File: src/rtl/mem_access_ctrl.sv
// Memory-stage access controller: sequences loads/stores as req/ack bus transactions,
// stalls the pipeline while outstanding, and handles lane steering and fault reporting.
module mem_access_ctrl #(
   parameter int unsigned TIMEOUT_CYCLES = 255
) (
   input  logic        clk,
   input  logic        reset_n,
   input  logic        mem_read,
   input  logic        mem_write,
   input  logic [2:0]  funct3,
   input  logic [63:0] addr,
   input  logic [63:0] store_data,
   output logic        dmem_req,
   output logic        dmem_we,
   output logic [63:0] dmem_addr,
   output logic [63:0] dmem_wdata,
   output logic [7:0]  dmem_be,
   input  logic        dmem_ack,
   input  logic [63:0] dmem_rdata,
   output logic        mem_stall,
   output logic [63:0] load_data,
   output logic        load_valid,
   output logic        misaligned_exc,
   output logic        bus_err,
   output logic [63:0] exc_addr
);

   localparam int unsigned CntW = $clog2(TIMEOUT_CYCLES + 1);

   typedef enum logic [1:0] {StIdle, StAccess, StDone} state_e;

   state_e            state_q, state_d;
   logic [63:0]       addr_q, addr_d;
   logic              we_q, we_d;
   logic [7:0]        be_q, be_d;
   logic [63:0]       wdata_q, wdata_d;
   logic [2:0]        funct3_q, funct3_d;
   logic [2:0]        off_q, off_d;
   logic [CntW-1:0]   cnt_q, cnt_d;
   logic [63:0]       load_data_q, load_data_d;
   logic              load_valid_q, load_valid_d;
   logic              mis_q, mis_d;
   logic              bus_err_q, bus_err_d;
   logic [63:0]       exc_addr_q, exc_addr_d;

   logic              access;
   logic [2:0]        off;
   logic              misaligned;
   logic [7:0]        be_new;
   logic [63:0]       rshift;
   logic [63:0]       extracted;

   assign access = mem_read | mem_write;
   assign off    = addr[2:0];

   // funct3[1:0] encodes the size for signed, unsigned and the 111 alias alike
   always_comb begin
      misaligned = 1'b0;
      be_new     = 8'h00;
      unique case (funct3[1:0])
         2'b00: begin misaligned = 1'b0;           be_new = 8'h01 << off; end
         2'b01: begin misaligned = off[0];         be_new = 8'h03 << off; end
         2'b10: begin misaligned = |off[1:0];      be_new = 8'h0F << off; end
         2'b11: begin misaligned = |off;           be_new = 8'hFF;        end
         default: ;
      endcase
      if (!mem_write) be_new = 8'h00;
   end

   always_comb begin
      rshift = dmem_rdata >> {off_q, 3'b000};
      unique case (funct3_q)
         3'b000:  extracted = {{56{rshift[7]}},  rshift[7:0]};
         3'b001:  extracted = {{48{rshift[15]}}, rshift[15:0]};
         3'b010:  extracted = {{32{rshift[31]}}, rshift[31:0]};
         3'b100:  extracted = {56'd0, rshift[7:0]};
         3'b101:  extracted = {48'd0, rshift[15:0]};
         3'b110:  extracted = {32'd0, rshift[31:0]};
         default: extracted = rshift;
      endcase
   end

   always_comb begin
      state_d      = state_q;
      addr_d       = addr_q;
      we_d         = we_q;
      be_d         = be_q;
      wdata_d      = wdata_q;
      funct3_d     = funct3_q;
      off_d        = off_q;
      cnt_d        = cnt_q;
      load_data_d  = load_data_q;
      load_valid_d = 1'b0;
      mis_d        = 1'b0;
      bus_err_d    = 1'b0;
      exc_addr_d   = exc_addr_q;
      unique case (state_q)
         StIdle: begin
            if (access && !misaligned) begin
               state_d  = StAccess;
               addr_d   = {addr[63:3], 3'b000};
               we_d     = mem_write;
               be_d     = be_new;
               wdata_d  = store_data << {off, 3'b000};
               funct3_d = funct3;
               off_d    = off;
               cnt_d    = '0;
            end else if (access) begin
               mis_d      = 1'b1;
               exc_addr_d = addr;
            end
         end
         StAccess: begin
            // ack wins over a timeout reached in the same cycle
            if (dmem_ack) begin
               state_d = StDone;
               if (!we_q) begin
                  load_data_d  = extracted;
                  load_valid_d = 1'b1;
               end
            end else if (cnt_q == CntW'(TIMEOUT_CYCLES - 1)) begin
               state_d    = StDone;
               bus_err_d  = 1'b1;
               exc_addr_d = {addr_q[63:3], off_q};
            end else begin
               cnt_d = cnt_q + CntW'(1);
            end
         end
         StDone:  state_d = StIdle;
         default: state_d = StIdle;
      endcase
   end

   always_ff @(posedge clk or negedge reset_n) begin
      if (!reset_n) begin
         state_q      <= StIdle;
         addr_q       <= '0;
         we_q         <= 1'b0;
         be_q         <= '0;
         wdata_q      <= '0;
         funct3_q     <= '0;
         off_q        <= '0;
         cnt_q        <= '0;
         load_data_q  <= '0;
         load_valid_q <= 1'b0;
         mis_q        <= 1'b0;
         bus_err_q    <= 1'b0;
         exc_addr_q   <= '0;
      end else begin
         state_q      <= state_d;
         addr_q       <= addr_d;
         we_q         <= we_d;
         be_q         <= be_d;
         wdata_q      <= wdata_d;
         funct3_q     <= funct3_d;
         off_q        <= off_d;
         cnt_q        <= cnt_d;
         load_data_q  <= load_data_d;
         load_valid_q <= load_valid_d;
         mis_q        <= mis_d;
         bus_err_q    <= bus_err_d;
         exc_addr_q   <= exc_addr_d;
      end
   end

   assign dmem_req       = (state_q == StAccess);
   assign dmem_we        = we_q & dmem_req;
   assign dmem_addr      = addr_q;
   assign dmem_wdata     = wdata_q;
   assign dmem_be        = be_q;
   assign load_data      = load_data_q;
   assign load_valid     = load_valid_q;
   assign misaligned_exc = mis_q;
   assign bus_err        = bus_err_q;
   assign exc_addr       = exc_addr_q;
   // gated by reset_n so the stall cannot leak while the block is held in reset
   assign mem_stall      = reset_n &
                           (((state_q == StIdle) && access && !misaligned) ||
                            (state_q == StAccess));

endmodule

File: config.mk
export PLATFORM = ihp-sg13g2
export DESIGN_NAME = mem_access_ctrl
export DESIGN_NICKNAME = d
export VERILOG_FILES = /design/src/rtl/mem_access_ctrl.sv
export SDC_FILE = /design/constraint.sdc
export NUM_CORES = 1
export LEC_CHECK = 0
export BUFFER_PORTS_ARGS = -buffer_cell sg13g2_buf_2
export CORE_UTILIZATION = 54
export DETAILED_ROUTE_END_ITERATION = 10
export PLACE_DENSITY = 0.8
export RECOVER_POWER = 25
export SLEW_MARGIN = 20
export SYNTH_ARGS = -nofsm -noshare
export SYNTH_HDL_FRONTEND = slang
export SYNTH_SLANG_ARGS = --single-unit
File: constraint.sdc
create_clock -name clk -period 1.5 [get_ports clk]
set_clock_uncertainty 0.15 [all_clocks]
set_input_delay 0.225 -clock clk [delete_from_list [all_inputs] [get_ports clk]]
set_output_delay 0.225 -clock clk [all_outputs]
set_load 0.02 [all_outputs]
### Yosys cells after proc, flatten, opt, wreduce, memory -nomap -nowiden

Cells that the tools add are included.

* div/mod/pow operators: 0
* shifts and indexed selects: 5
* $mul: 0
* magnitude comparators: 0
* mux-type cells: 26
* equality and inequality tests: 17
* add/subtract/negate cells: 1
* bitwise logic cells: 4
* reduce and logical (&&, ||, !) cells: 16

Operator list (count)
* case mux 64 bit (6 select lines): 1
* two-way mux 64 bit: 4
* case mux 64 bit (2 select lines): 1
* << shifter 64 x 6 -> 64 bit: 1
* right shift 64 x 6 -> 64 bit: 1
* two-way mux 8 bit: 4
* case mux 8 bit (4 select lines): 1
* case mux 8 bit (2 select lines): 1
* inequality test 2 bit, second input constant: 5
* equality test 3 bit, second input constant: 3
* two-way mux 1 bit: 9
* adder 8 x 1 -> 8 bit, second input constant: 1
* equality test 8 bit, second input constant: 1
* << shifter 1 x 3 -> 8 bit, first input constant: 1
* << shifter 2 x 3 -> 8 bit, first input constant: 1
* << shifter 4 x 3 -> 8 bit, first input constant: 1
* two-way mux 2 bit: 3
* AND reduction 5 bit: 1
* equality test 2 x 1 -> 1 bit, second input constant: 2
* equality test 2 bit, second input constant: 2
* logical NOT 2 bit: 2
* case mux 1 bit (4 select lines): 1
* case mux 2 bit (2 select lines): 1
* AND reduction 2 bit: 2
* other kinds (16): 19

* latch bits: 0
* logic and storage cells: 82
* register bits: 281
* bits of input ports: 200
* memories kept: 0
* ROM bits: 0
* memory bits (writable): 0

### Longest topological paths before layout

Gate-level depths: netlist of run 1.

* depth after elaboration: 6
* depth in mapped cells: 9
* gate-level depth less buffers: 7

### Worst setup path after synthesis of run 1

No wires, ideal clock.

* path type: register to register
* start point: register cnt_q[4]
* end point: register exc_addr_q[10], in the netlist exc_addr[10]
* setup time: 0.122 ns
* cell stages (with the launch flop): 9
* path buffers: 4
* arrival time: 1.065 ns
* setup slack: 0.163 ns
* required time: 1.228 ns
* path through: dfrbpq_1 buf_4 nand3_1 or4_1 buf_2 a22oi_1 buf_8 buf_8 mux2_1

* cells in the longest elaborated chain, start to end: 3

RTL lines
* from (decl): line 39 `logic [CntW-1:0] cnt_q, cnt_d;`
* from (signal assigned): line 157 `cnt_q <= cnt_d;`
* equality test 8 bit: line 121 `end else if (cnt_q == CntW'(TIMEOUT_CYCLES - 1)) begin`
* inequality test 2 x 1 -> 1 bit (no line)
* AND reduction 5 bit (no line)
* to (signal assigned): line 162 `exc_addr_q <= exc_addr_d;`
* to (decl): line 44 `logic [63:0] exc_addr_q, exc_addr_d;`

No other way between the ends.
A chain may end at the register's enable or synchronous reset.

### Worst setup path after layout of run 1

* start point: register off_q[0]
* end point: register load_data_q[38], in the netlist load_data[38]

* cells in the longest elaborated chain, start to end: 2

RTL lines
* from (decl): line 38 `logic [2:0] off_q, off_d;`
* from (signal assigned): line 142 `off_q <= '0;`
* from (signal assigned): line 156 `off_q <= off_d;`
* right shift 64 x 6 -> 64 bit: line 71 `rshift = dmem_rdata >> {off_q, 3'b000};`
* case mux 64 bit (6 select lines): line 72 `unique case (funct3_q)`
* to (signal assigned): line 158 `load_data_q <= load_data_d;`
* to (decl): line 40 `logic [63:0] load_data_q, load_data_d;`

No other way between the ends.

==> impl_metrics.toml, run 1 <==
[floorplan]
core_um2 = 50300
die_area_um2 = 68100
die_h_um = 261
rows = 59
start_util = 0.548
io-pin-count = 470
tap_cells = 0
die_x_um = 261

[routing]
viasPerCell = 6.96
wl_metal3_um = 35000
drt_iter0_drc = 1482
wl_metal4_um = 7700
antenna_left = 0
drc_errors = 0
first_pass_iters = 5
vias = 15309
wl_um = 86200
drt-metal2-wl_um = 43400
wl_per_cell_um = 39.2

[sta]
fin_ws_ps = -127
max_slew_margin = 0.840
final-hold-violation-count = 0
drv_slew = 0
drv_fanout = 0
holdWs_ps = 73.9
final.min_clock_period_ps = 1630
setup_viol = 35
rsz0062_at_grt = "true"
fmax_ghz = 0.615
tightest_slew_ps = 402
min_period_over_period = 1.08

[synth]
synth_top_area_frac = 0.499
synthCells = 1389
synth-seq-area-share = 0.499
yosysUniqueCellTypes = 32
ys_ff_latch = 281
synth_most_common_cell = "dfrbpq_1"
avgSynthCellArea_um2 = 19.9
synth_largest_area_cell = "dfrbpq_1"
ys_top_cells_by_count = "dfrbpq_1 (281), mux2_1 (252), o21ai_1 (129)"
synth_ff_type = "dfrbpq_1"
ys_warn_count = 1
yosys-top-cells-area = "dfrbpq_1 (50%), mux2_1 (17%), mux4_1 (6.4%), o21ai_1 (4.2%), a22oi_1 (3.7%)"
syn-cell-area_um2 = 27600

[cts]
path_clk_slew_ps = 30
htree_levels = 3
root_buffer = "buf_8"
clock_sinks = 281
clock_latency_ps = 300
cts_buffers = 45
clockBufferDepth = 3
cts_tree = "built"

[worst_setup_path]
crit_type = "reg2reg"
worstSetupPathDepth = 9
slowest_delay_ps = 280
cp_data_required_time_ps = 1510
crit_family = "compound AO/OA/AOI/OAI gates"
cp_max_fo = 7
critPathMostFrequentCell = "buf_8"
worstPathArrival_ps = 1630
crit_path_top_delay_cell = "a221oi_1"
worstSetupEndpointType = "flip-flop"
r2r_cells = 9
path_cells = "buf_8 -> buf_8 -> mux2_1 -> nand3_1 -> nand3_1 -> buf_8 -> buf_1 -> a221oi_1 -> a22oi_1"
worst_setup_path_start_kind = "flip-flop"
crit_buf_inv = 4

[global_route]
grt_pass1_vias = 14583
grt_overflow = 0
grt_first_pass_wirelength_um = 123000
antenna_found_initial = 0
grt_usage = 0.159
grt_max_degree = 9

[power]
p_leak_nw = 1180
vdd_drop_max_mv = 32.6
internal-power_mw = 24.1
clock_power_share = 0.197
switchingPower_mw = 10.2
power_density_nw_per_um2 = 920
fin_total_pwr_mw = 34.4
p_sw_frac = 0.297
comb_power_share = 0.345
seq_power_share = 0.458

[status]
status = "finished with violations"
violations = "setup timing"

[layout]
fin_util = 0.742
syn2layout_area_growth_pct = 35.4
diodes = 0
drive_gt1_frac = 0.296
nNetsFinal = 2397

[place]
gp_congestion = 0.610
dp_slack_ps = -262
port_buffers = 466
dpl.hpwl_um = 63500

[min_path]
hold-path-cell-count = 3
hp-class = "in2reg"

[flow_run]
cap_violations = 0
cell usage in the layout, fill, tap and decap left out, types with 3 or more instances in the layout:
cell type	Yosys	layout
a21o_1	14	14
a21oi_1	49	49
a221oi_1	36	36
a22oi_1	95	95
and2_1	38	38
buf_1	53	229
buf_16	0	46
buf_2	51	527
buf_4	9	16
buf_8	18	51
dfrbpq_1	281	277
dfrbpq_2	0	4
dlygate4sd3_1	0	71
inv_1	85	86
mux2_1	252	252
mux4_1	46	46
nand2_1	109	109
nand2b_1	13	12
nand3_1	27	27
nand3b_1	3	3
nand4_1	3	3
nor2_1	32	32
nor2b_1	9	9
nor3_1	18	17
o21ai_1	129	129
or2_1	6	6
tielo	1	3
xor2_1	5	5
power groups by stage:
stage,registers [mW],logic (mW),clock network [mW]
after floorplan,16.8,4.85,0
after global placement,15.5,10.8,0
after detailed placement,15.6,11.1,0
after CTS,15.6,11.4,6.64
after global routing,15.9,12.5,7.00
final,15.7,11.9,6.75
timing repair:
| item | CTS | global route |
|---|---|---|
| setup buffers | 2 | 15 |
| gates resized for setup | 6 | 25 |
| cloned | 0 | 0 |
| pin swaps | 4 | 16 |
| hold endpoints to repair | 71 | 0 |
| setup endpoints to repair | 27 | 136 |
| hold buffers | 71 | 0 |
worst paths after layout:
path                                     start            end  slack (ps)
worst min register to register      dmem_be[6]     dmem_be[6]         130
worst max-delay path                  off_q[0]  load_data[38]        -130
min in group asynchronous              reset_n     state_q[0]         220
worst min-delay path            dmem_rdata[62]  load_data[62]          70
worst max register to register        off_q[0]  load_data[38]        -130
max in group asynchronous              reset_n   exc_addr[19]         260
final cells by class:
| class | instances | area [um2] |
|---|---|---|
| Clock buffer | 50 | 2070 |
| Clock inverter | 1 | 5.44 |
| Fill cell | 1941 | 13000 |
| Inverter | 86 | 474 |
| Multi-Input combinational cell | 890 | 11900 |
| Sequential cell | 281 | 13800 |
| Tie cell | 3 | 21.8 |
| Timing Repair Buffer | 890 | 9050 |
registers in the layout, indices dropped and copies added, names as in the netlist:
name	count
exc_addr	64
load_data	64
we_q	1
dmem_addr	61
load_valid	1
cnt_q	8
off_q	3
funct3_q	3
dmem_be	8
bus_err	1
dmem_wdata	64
state_q	2
misaligned_exc	1
metal layers:
metal   vias up  GRT usage  share of wire
Metal5        -          0        0.00041
Metal3      981      0.226           0.41
Metal1     6902          -              -
Metal4       11     0.0142          0.089
Metal2     7415      0.418           0.50
per-stage QoR:
| stage | cells | setup TNS [ps] | cell area [um2] |
|---|---|---|---|
| 2_1_floorplan | 1391 | 0 | 27600 |
| 3_3_place_gp | 2064 | -30820 | 33900 |
| 3_5_place_dp | 2064 | -36440 | 33900 |
| 4_1_cts | 2188 | -3.30 | 37200 |
| 5_1_grt | 2201 | -4520 | 37300 |
| 6_report | 2201 | -1260 | 37300 |
cells by family after synthesis:
| logic type | after synthesis | synth area share |
|---|---|---|
| mux | 298 | 0.229 |
| compound gates | 324 | 0.122 |
| buf+inv | 217 | 0.0680 |
| xor+xnor | 6 | 0.00316 |
| other cells | 1 | 0.000263 |
| flops | 281 | 0.499 |
| simple gates | 262 | 0.0781 |
tightest hold or removal path: stages:
cell and delay [ps]:
buf_2 80, a221oi_1 80, a22oi_1 70
No activity file was read; power rests on OpenSTA's default activity.
==> run 2, diff against run 1 <==
--- a/config.mk
+++ b/config.mk
@@ -6,9 +6,9 @@
 export NUM_CORES = 1
 export LEC_CHECK = 0
 export BUFFER_PORTS_ARGS = -buffer_cell sg13g2_buf_2
-export CORE_UTILIZATION = 54
+export CORE_UTILIZATION = 58
 export DETAILED_ROUTE_END_ITERATION = 10
-export PLACE_DENSITY = 0.8
+export PLACE_DENSITY = 0.88
 export RECOVER_POWER = 25
 export SLEW_MARGIN = 20
 export SYNTH_ARGS = -nofsm -noshare
==> constraint.sdc (replaced) <==
create_clock -name clk -period 2 [get_ports clk]
set_clock_uncertainty 0.15 [all_clocks]
set_input_delay 0.3 -clock clk [delete_from_list [all_inputs] [get_ports clk]]
set_output_delay 0.3 -clock clk [all_outputs]
set_load 0.01 [all_outputs]
==> run 2 against run 1 <==
Effect of this change:
- the flow now finishes without violations
- design area is 8.1% lower
- setup slack better by 260 ps
- register-to-register slack improved by 260 ps
- global-route usage is 0.40 points lower
- sequential power shrank 25%
- clock-buffer cell count did not move
- largest cell class unchanged
- largest power group unchanged
==> impl_metrics.toml, run 2 (synthesis gave the netlist of run 1 again) <==
[sta]
max_slew_margin = 0.802
fmax_ghz = 0.536
rsz0062_at_grt = "false"
tightest_slew_ps = 496
fin_ws_ps = 136
tns_ps = 0
setup_viol = 0
drv_fanout = 0
final.min_clock_period_ps = 1860
final-hold-violation-count = 0
drv_slew = 0
min_period_over_period = 0.932

[routing]
drc_errors = 0
viasPerCell = 7.14
wl_um = 78400
wl_per_cell_um = 39.1
first_pass_iters = 5
vias = 14320
drt_iter0_drc = 1237
antenna_left = 0

[layout]
nNetsFinal = 2203
ff_latch_area_um2 = 13800
multiInputGateArea_um2 = 11900
layout_commonest_cell = "buf_2"
syn2layout_area_growth_pct = 24.5
diodes = 0
drive_gt1_frac = 0.272
fillers = 1862
layout_common_cells = "buf_2 (479), dfrbpq_1 (281), mux2_1 (252), buf_1 (206), o21ai_1 (129)"

[floorplan]
die_h_um = 253
io-pin-count = 470
start_util = 0.589
rows = 57
die_x_um = 253
tap_cells = 0
core_um2 = 46800
die_area_um2 = 64000

[place]
gp_congestion = 0.640
port_buffers = 466
dp_slack_ps = 141
dpl.hpwl_um = 61600

[worst_setup_path]
r2r_end = "load_data[41]"
worst_setup_path_start_kind = "flip-flop"
cp_data_required_time_ps = 2030
worstSetupEndpointType = "flip-flop"
cp_max_fo = 8
rrSetupSlack_ps = 140
r2r_cells = 8
worstReg2RegStart = "off_q[0]"
worstPathArrival_ps = 1890
crit_type = "reg2reg"

[status]
status = "finished, final reports clean"

[cts]
cts_setup_buffers = 0
clock_latency_ps = 310
clock_sinks = 281
htree_levels = 3
post_cts_resized = 0
clockBufferDepth = 3
cts_tree = "built"
path_clk_slew_ps = 30
cts_buffers = 45
root_buffer = "buf_8"
hold_buffers = 0

[global_route]
grt_pass1_vias = 13977
grt_max_degree = 9
grt_usage = 0.155
metal4_usage = 0.0145
antenna_found_initial = 0
grt_first_pass_wirelength_um = 115000
grt_use_metal2 = 0.393
metal3_usage = 0.231
grt_overflow = 0
top_usage_layer = "Metal2"

[flow_run]
cap_violations = 0

[power]
power_density_nw_per_um2 = 696
p_sw_frac = 0.272
seq_power_share = 0.491
internal-power_mw = 17.4
fin_total_pwr_mw = 23.9
comb_power_share = 0.300
clock_power_share = 0.209
switchingPower_mw = 6.50
p_leak_nw = 1090
vdd_drop_max_mv = 9.45

[min_path]
hold-path-cell-count = 2
holdCritStartpoint = "addr[63]"
whs_endpoint = "dmem_addr[63]"
hp-class = "in2reg"
-- run 2: through the flow --
| step | instances | utilization | cell area (um2) | hold WS, ps |
|---|---|---|---|---|
| 6_report | 2007 | 0.733 | 34300 | 50.4 |
| 5_1_grt | 2007 | 0.733 | 34300 | 12.8 |
| 4_1_cts | 2007 | 0.733 | 34300 | 14.2 |
| 3_5_place_dp | 1956 | 0.689 | 32300 | 128 |
| 3_3_place_gp | 1956 | 0.689 | 32300 | 124 |
| 2_1_floorplan | 1391 | - | 27600 | 137 |
-- run 2: worst max-delay path by stage --
stage	startpoint	endpoint	slack, ps	cells past startpoint
finish	off_q[0]	load_data[41]	140	8
detailed placement	addr[1]	dmem_wdata[51]	140	9
CTS	off_q[0]	load_data[41]	190	8
global placement	addr[1]	dmem_wdata[52]	180	9
global route	off_q[0]	load_data[41]	60	8
floorplan	funct3[0]	exc_addr[10]	590	8
-- run 2: critical path, cell delays in order, from the launching register on --
cell      delay (ps)
dfrbpq_1         260
buf_1            140
buf_1            230
buf_1            300
mux2_1           240
a22oi_1          140
o21ai_1          120
a21oi_1          100
a22oi_1           60
-- run 2: final cells by class --
class	instances	share of cell area
flip-flops and latches	281	0.401
multi-input cells	890	0.348
repair buffers	696	0.176
clock buffers	50	0.0604
inverters	86	0.0138
tie cells	3	0.000634
clock inverters	1	0.000159
-- run 2: power groups by stage --
stage                     combinational (mW)  sequential [mW]  clock [mW]
final                                   7.17             11.7        4.99
after global routing                    7.61             11.9        5.19
after CTS                               7.10             11.7        4.98
after detailed placement                6.95             11.7           0
after global placement                  6.70             11.6           0
after floorplan                         3.64             11.8           0
-- run 2: layer usage --
metal | share of wire | vias up | wire (um)
Metal5 | 0.0016 | - | 125
Metal4 | 0.072 | 18 | 5650
Metal3 | 0.43 | 819 | 33500
Metal1 | - | 6511 | -
Metal2 | 0.50 | 6972 | 39100
==> run 3, diff against run 2 <==
==> constraint.sdc (replaced) <==
create_clock -name clk -period 2 [get_ports clk]
set_clock_uncertainty 0.15 [all_clocks]
set_input_delay 0.2 -clock clk [delete_from_list [all_inputs] [get_ports clk]]
set_output_delay 0.2 -clock clk [all_outputs]
set_load 0.01 [all_outputs]
==> run 3 against run 2 <==
Effect of this change:
- design area increased by 4.0%
- non-clock buffer count increased by 84
- clock-buffer cell count unchanged
- fmax decreased by 4.0%
- total power increased by 2.6%
- sequential share of layout area decreased by 1.5 points
- wire length increased by 14%
==> impl_metrics.toml, run 3 (synthesis gave the netlist of run 1 again) <==
[worst_setup_path]
worstSetupEndpointType = "flip-flop"
worst_setup_path_start_kind = "flip-flop"
cp_data_required_time_ps = 2020
crit_type = "reg2reg"
worstPathArrival_ps = 1960
cp_max_fo = 7

[global_route]
grt_first_pass_wirelength_um = 127000
grt_pass1_vias = 14722
grt_usage = 0.176
grt_overflow = 0
grt_max_degree = 9
antenna_found_initial = 0

[sta]
final-hold-violation-count = 0
drv_fanout = 0
setup_viol = 0
drv_slew = 0
max_slew_margin = 0.823
fmax_ghz = 0.515
tightest_slew_ps = 444
final.min_clock_period_ps = 1940
min_period_over_period = 0.971
tns_ps = 0
rsz0062_at_grt = "false"

[power]
fin_total_pwr_mw = 24.5
p_leak_nw = 1050
vdd_drop_max_mv = 17.0
power_density_nw_per_um2 = 687

[routing]
antenna_left = 0
drt_iter0_drc = 1704
first_pass_iters = 5
vias = 15639
viasPerCell = 7.48
wl_um = 89300
drc_errors = 0
wl_per_cell_um = 42.7

[cts]
cts_tree = "built"
path_clk_slew_ps = 30
root_buffer = "buf_8"
htree_levels = 3
cts_buffers = 45
clock_latency_ps = 310
clock_sinks = 281
cts_setup_buffers = 0
clockBufferDepth = 3

[layout]
layout_commonest_cell = "buf_2"
nNetsFinal = 2287
drive_gt1_frac = 0.266
layout_common_cells = "buf_2 (482), dfrbpq_1 (281), mux2_1 (252), buf_1 (206), o21ai_1 (129)"
fin_util = 0.762
diodes = 0
syn2layout_area_growth_pct = 29.4

[floorplan]
rows = 57
die_x_um = 253
die_h_um = 253
start_util = 0.589
tap_cells = 0
io-pin-count = 470
core_um2 = 46800
die_area_um2 = 64000

[status]
status = "finished, final reports clean"

[place]
dpl.hpwl_um = 62300
port_buffers = 466
gp_congestion = 0.637

[min_path]
hp-class = "in2reg"

[flow_run]
cap_violations = 0
## run 3: final timing paths
| kind | cells past startpoint | slack, ps | from | endpoint |
|---|---|---|---|---|
| worst max-delay path | 7 | 60 | off_q[0] | load_data[38] |
| worst min-delay path | 3 | 70 | dmem_rdata[58] | load_data[58] |
| worst max register to register | 7 | 60 | off_q[0] | load_data[38] |
| worst min register to register | 2 | 130 | dmem_wdata[31] | dmem_wdata[31] |
| max in group asynchronous | 5 | 660 | reset_n | dmem_addr[12] |
| min in group asynchronous | 2 | 190 | reset_n | exc_addr[62] |
## run 3: area by class of cell
| cell class | count | area [um2] |
|---|---|---|
| Sequential cell | 281 | 13800 |
| Multi-Input combinational cell | 890 | 11900 |
| Fill cell | 1654 | 11200 |
| Timing Repair Buffer | 780 | 7420 |
| Clock buffer | 50 | 2070 |
| Inverter | 86 | 474 |
| Tie cell | 3 | 21.8 |
| Clock inverter | 1 | 5.44 |
## run 3: through the flow
stage	hold slack [ps]	setup WS, ps	area [um2]	cells
after floorplan	137	664	27600	1391
after global placement	126	282	32400	1966
after detailed placement	125	209	32400	1966
after CTS	2.28	140	35700	2090
after global routing	39.2	24.1	35700	2091
final	73.1	58.7	35700	2091
## run 3: metal layers
metal / GRT usage / wire, um
Metal2: 0.456 / 43200
Metal3: 0.241 / 35400
Metal4: 0.0335 / 10400
Metal5: 0.000696 / 275
## run 3: what timing repair did
item	in CTS	in global routing
setup endpoints to repair	0	1
gates resized for setup	0	2
hold buffers	73	1
endpoints found under the hold margin	73	1
## run 3: worst max-delay path, cell delays in order, from the launching register on
cell and delay, ps:
dfrbpq_1 270, buf_2 170, buf_1 180, buf_1 270, mux2_1 240, mux2_1 190, a221oi_1 230, a22oi_1 120
## run 3: where the power goes
group / internal, mW / switching, mW
Clock: 3.30 / 1.81
Sequential: 10.6 / 1.22
Combinational: 3.57 / 3.97
Total: 17.5 / 7.00
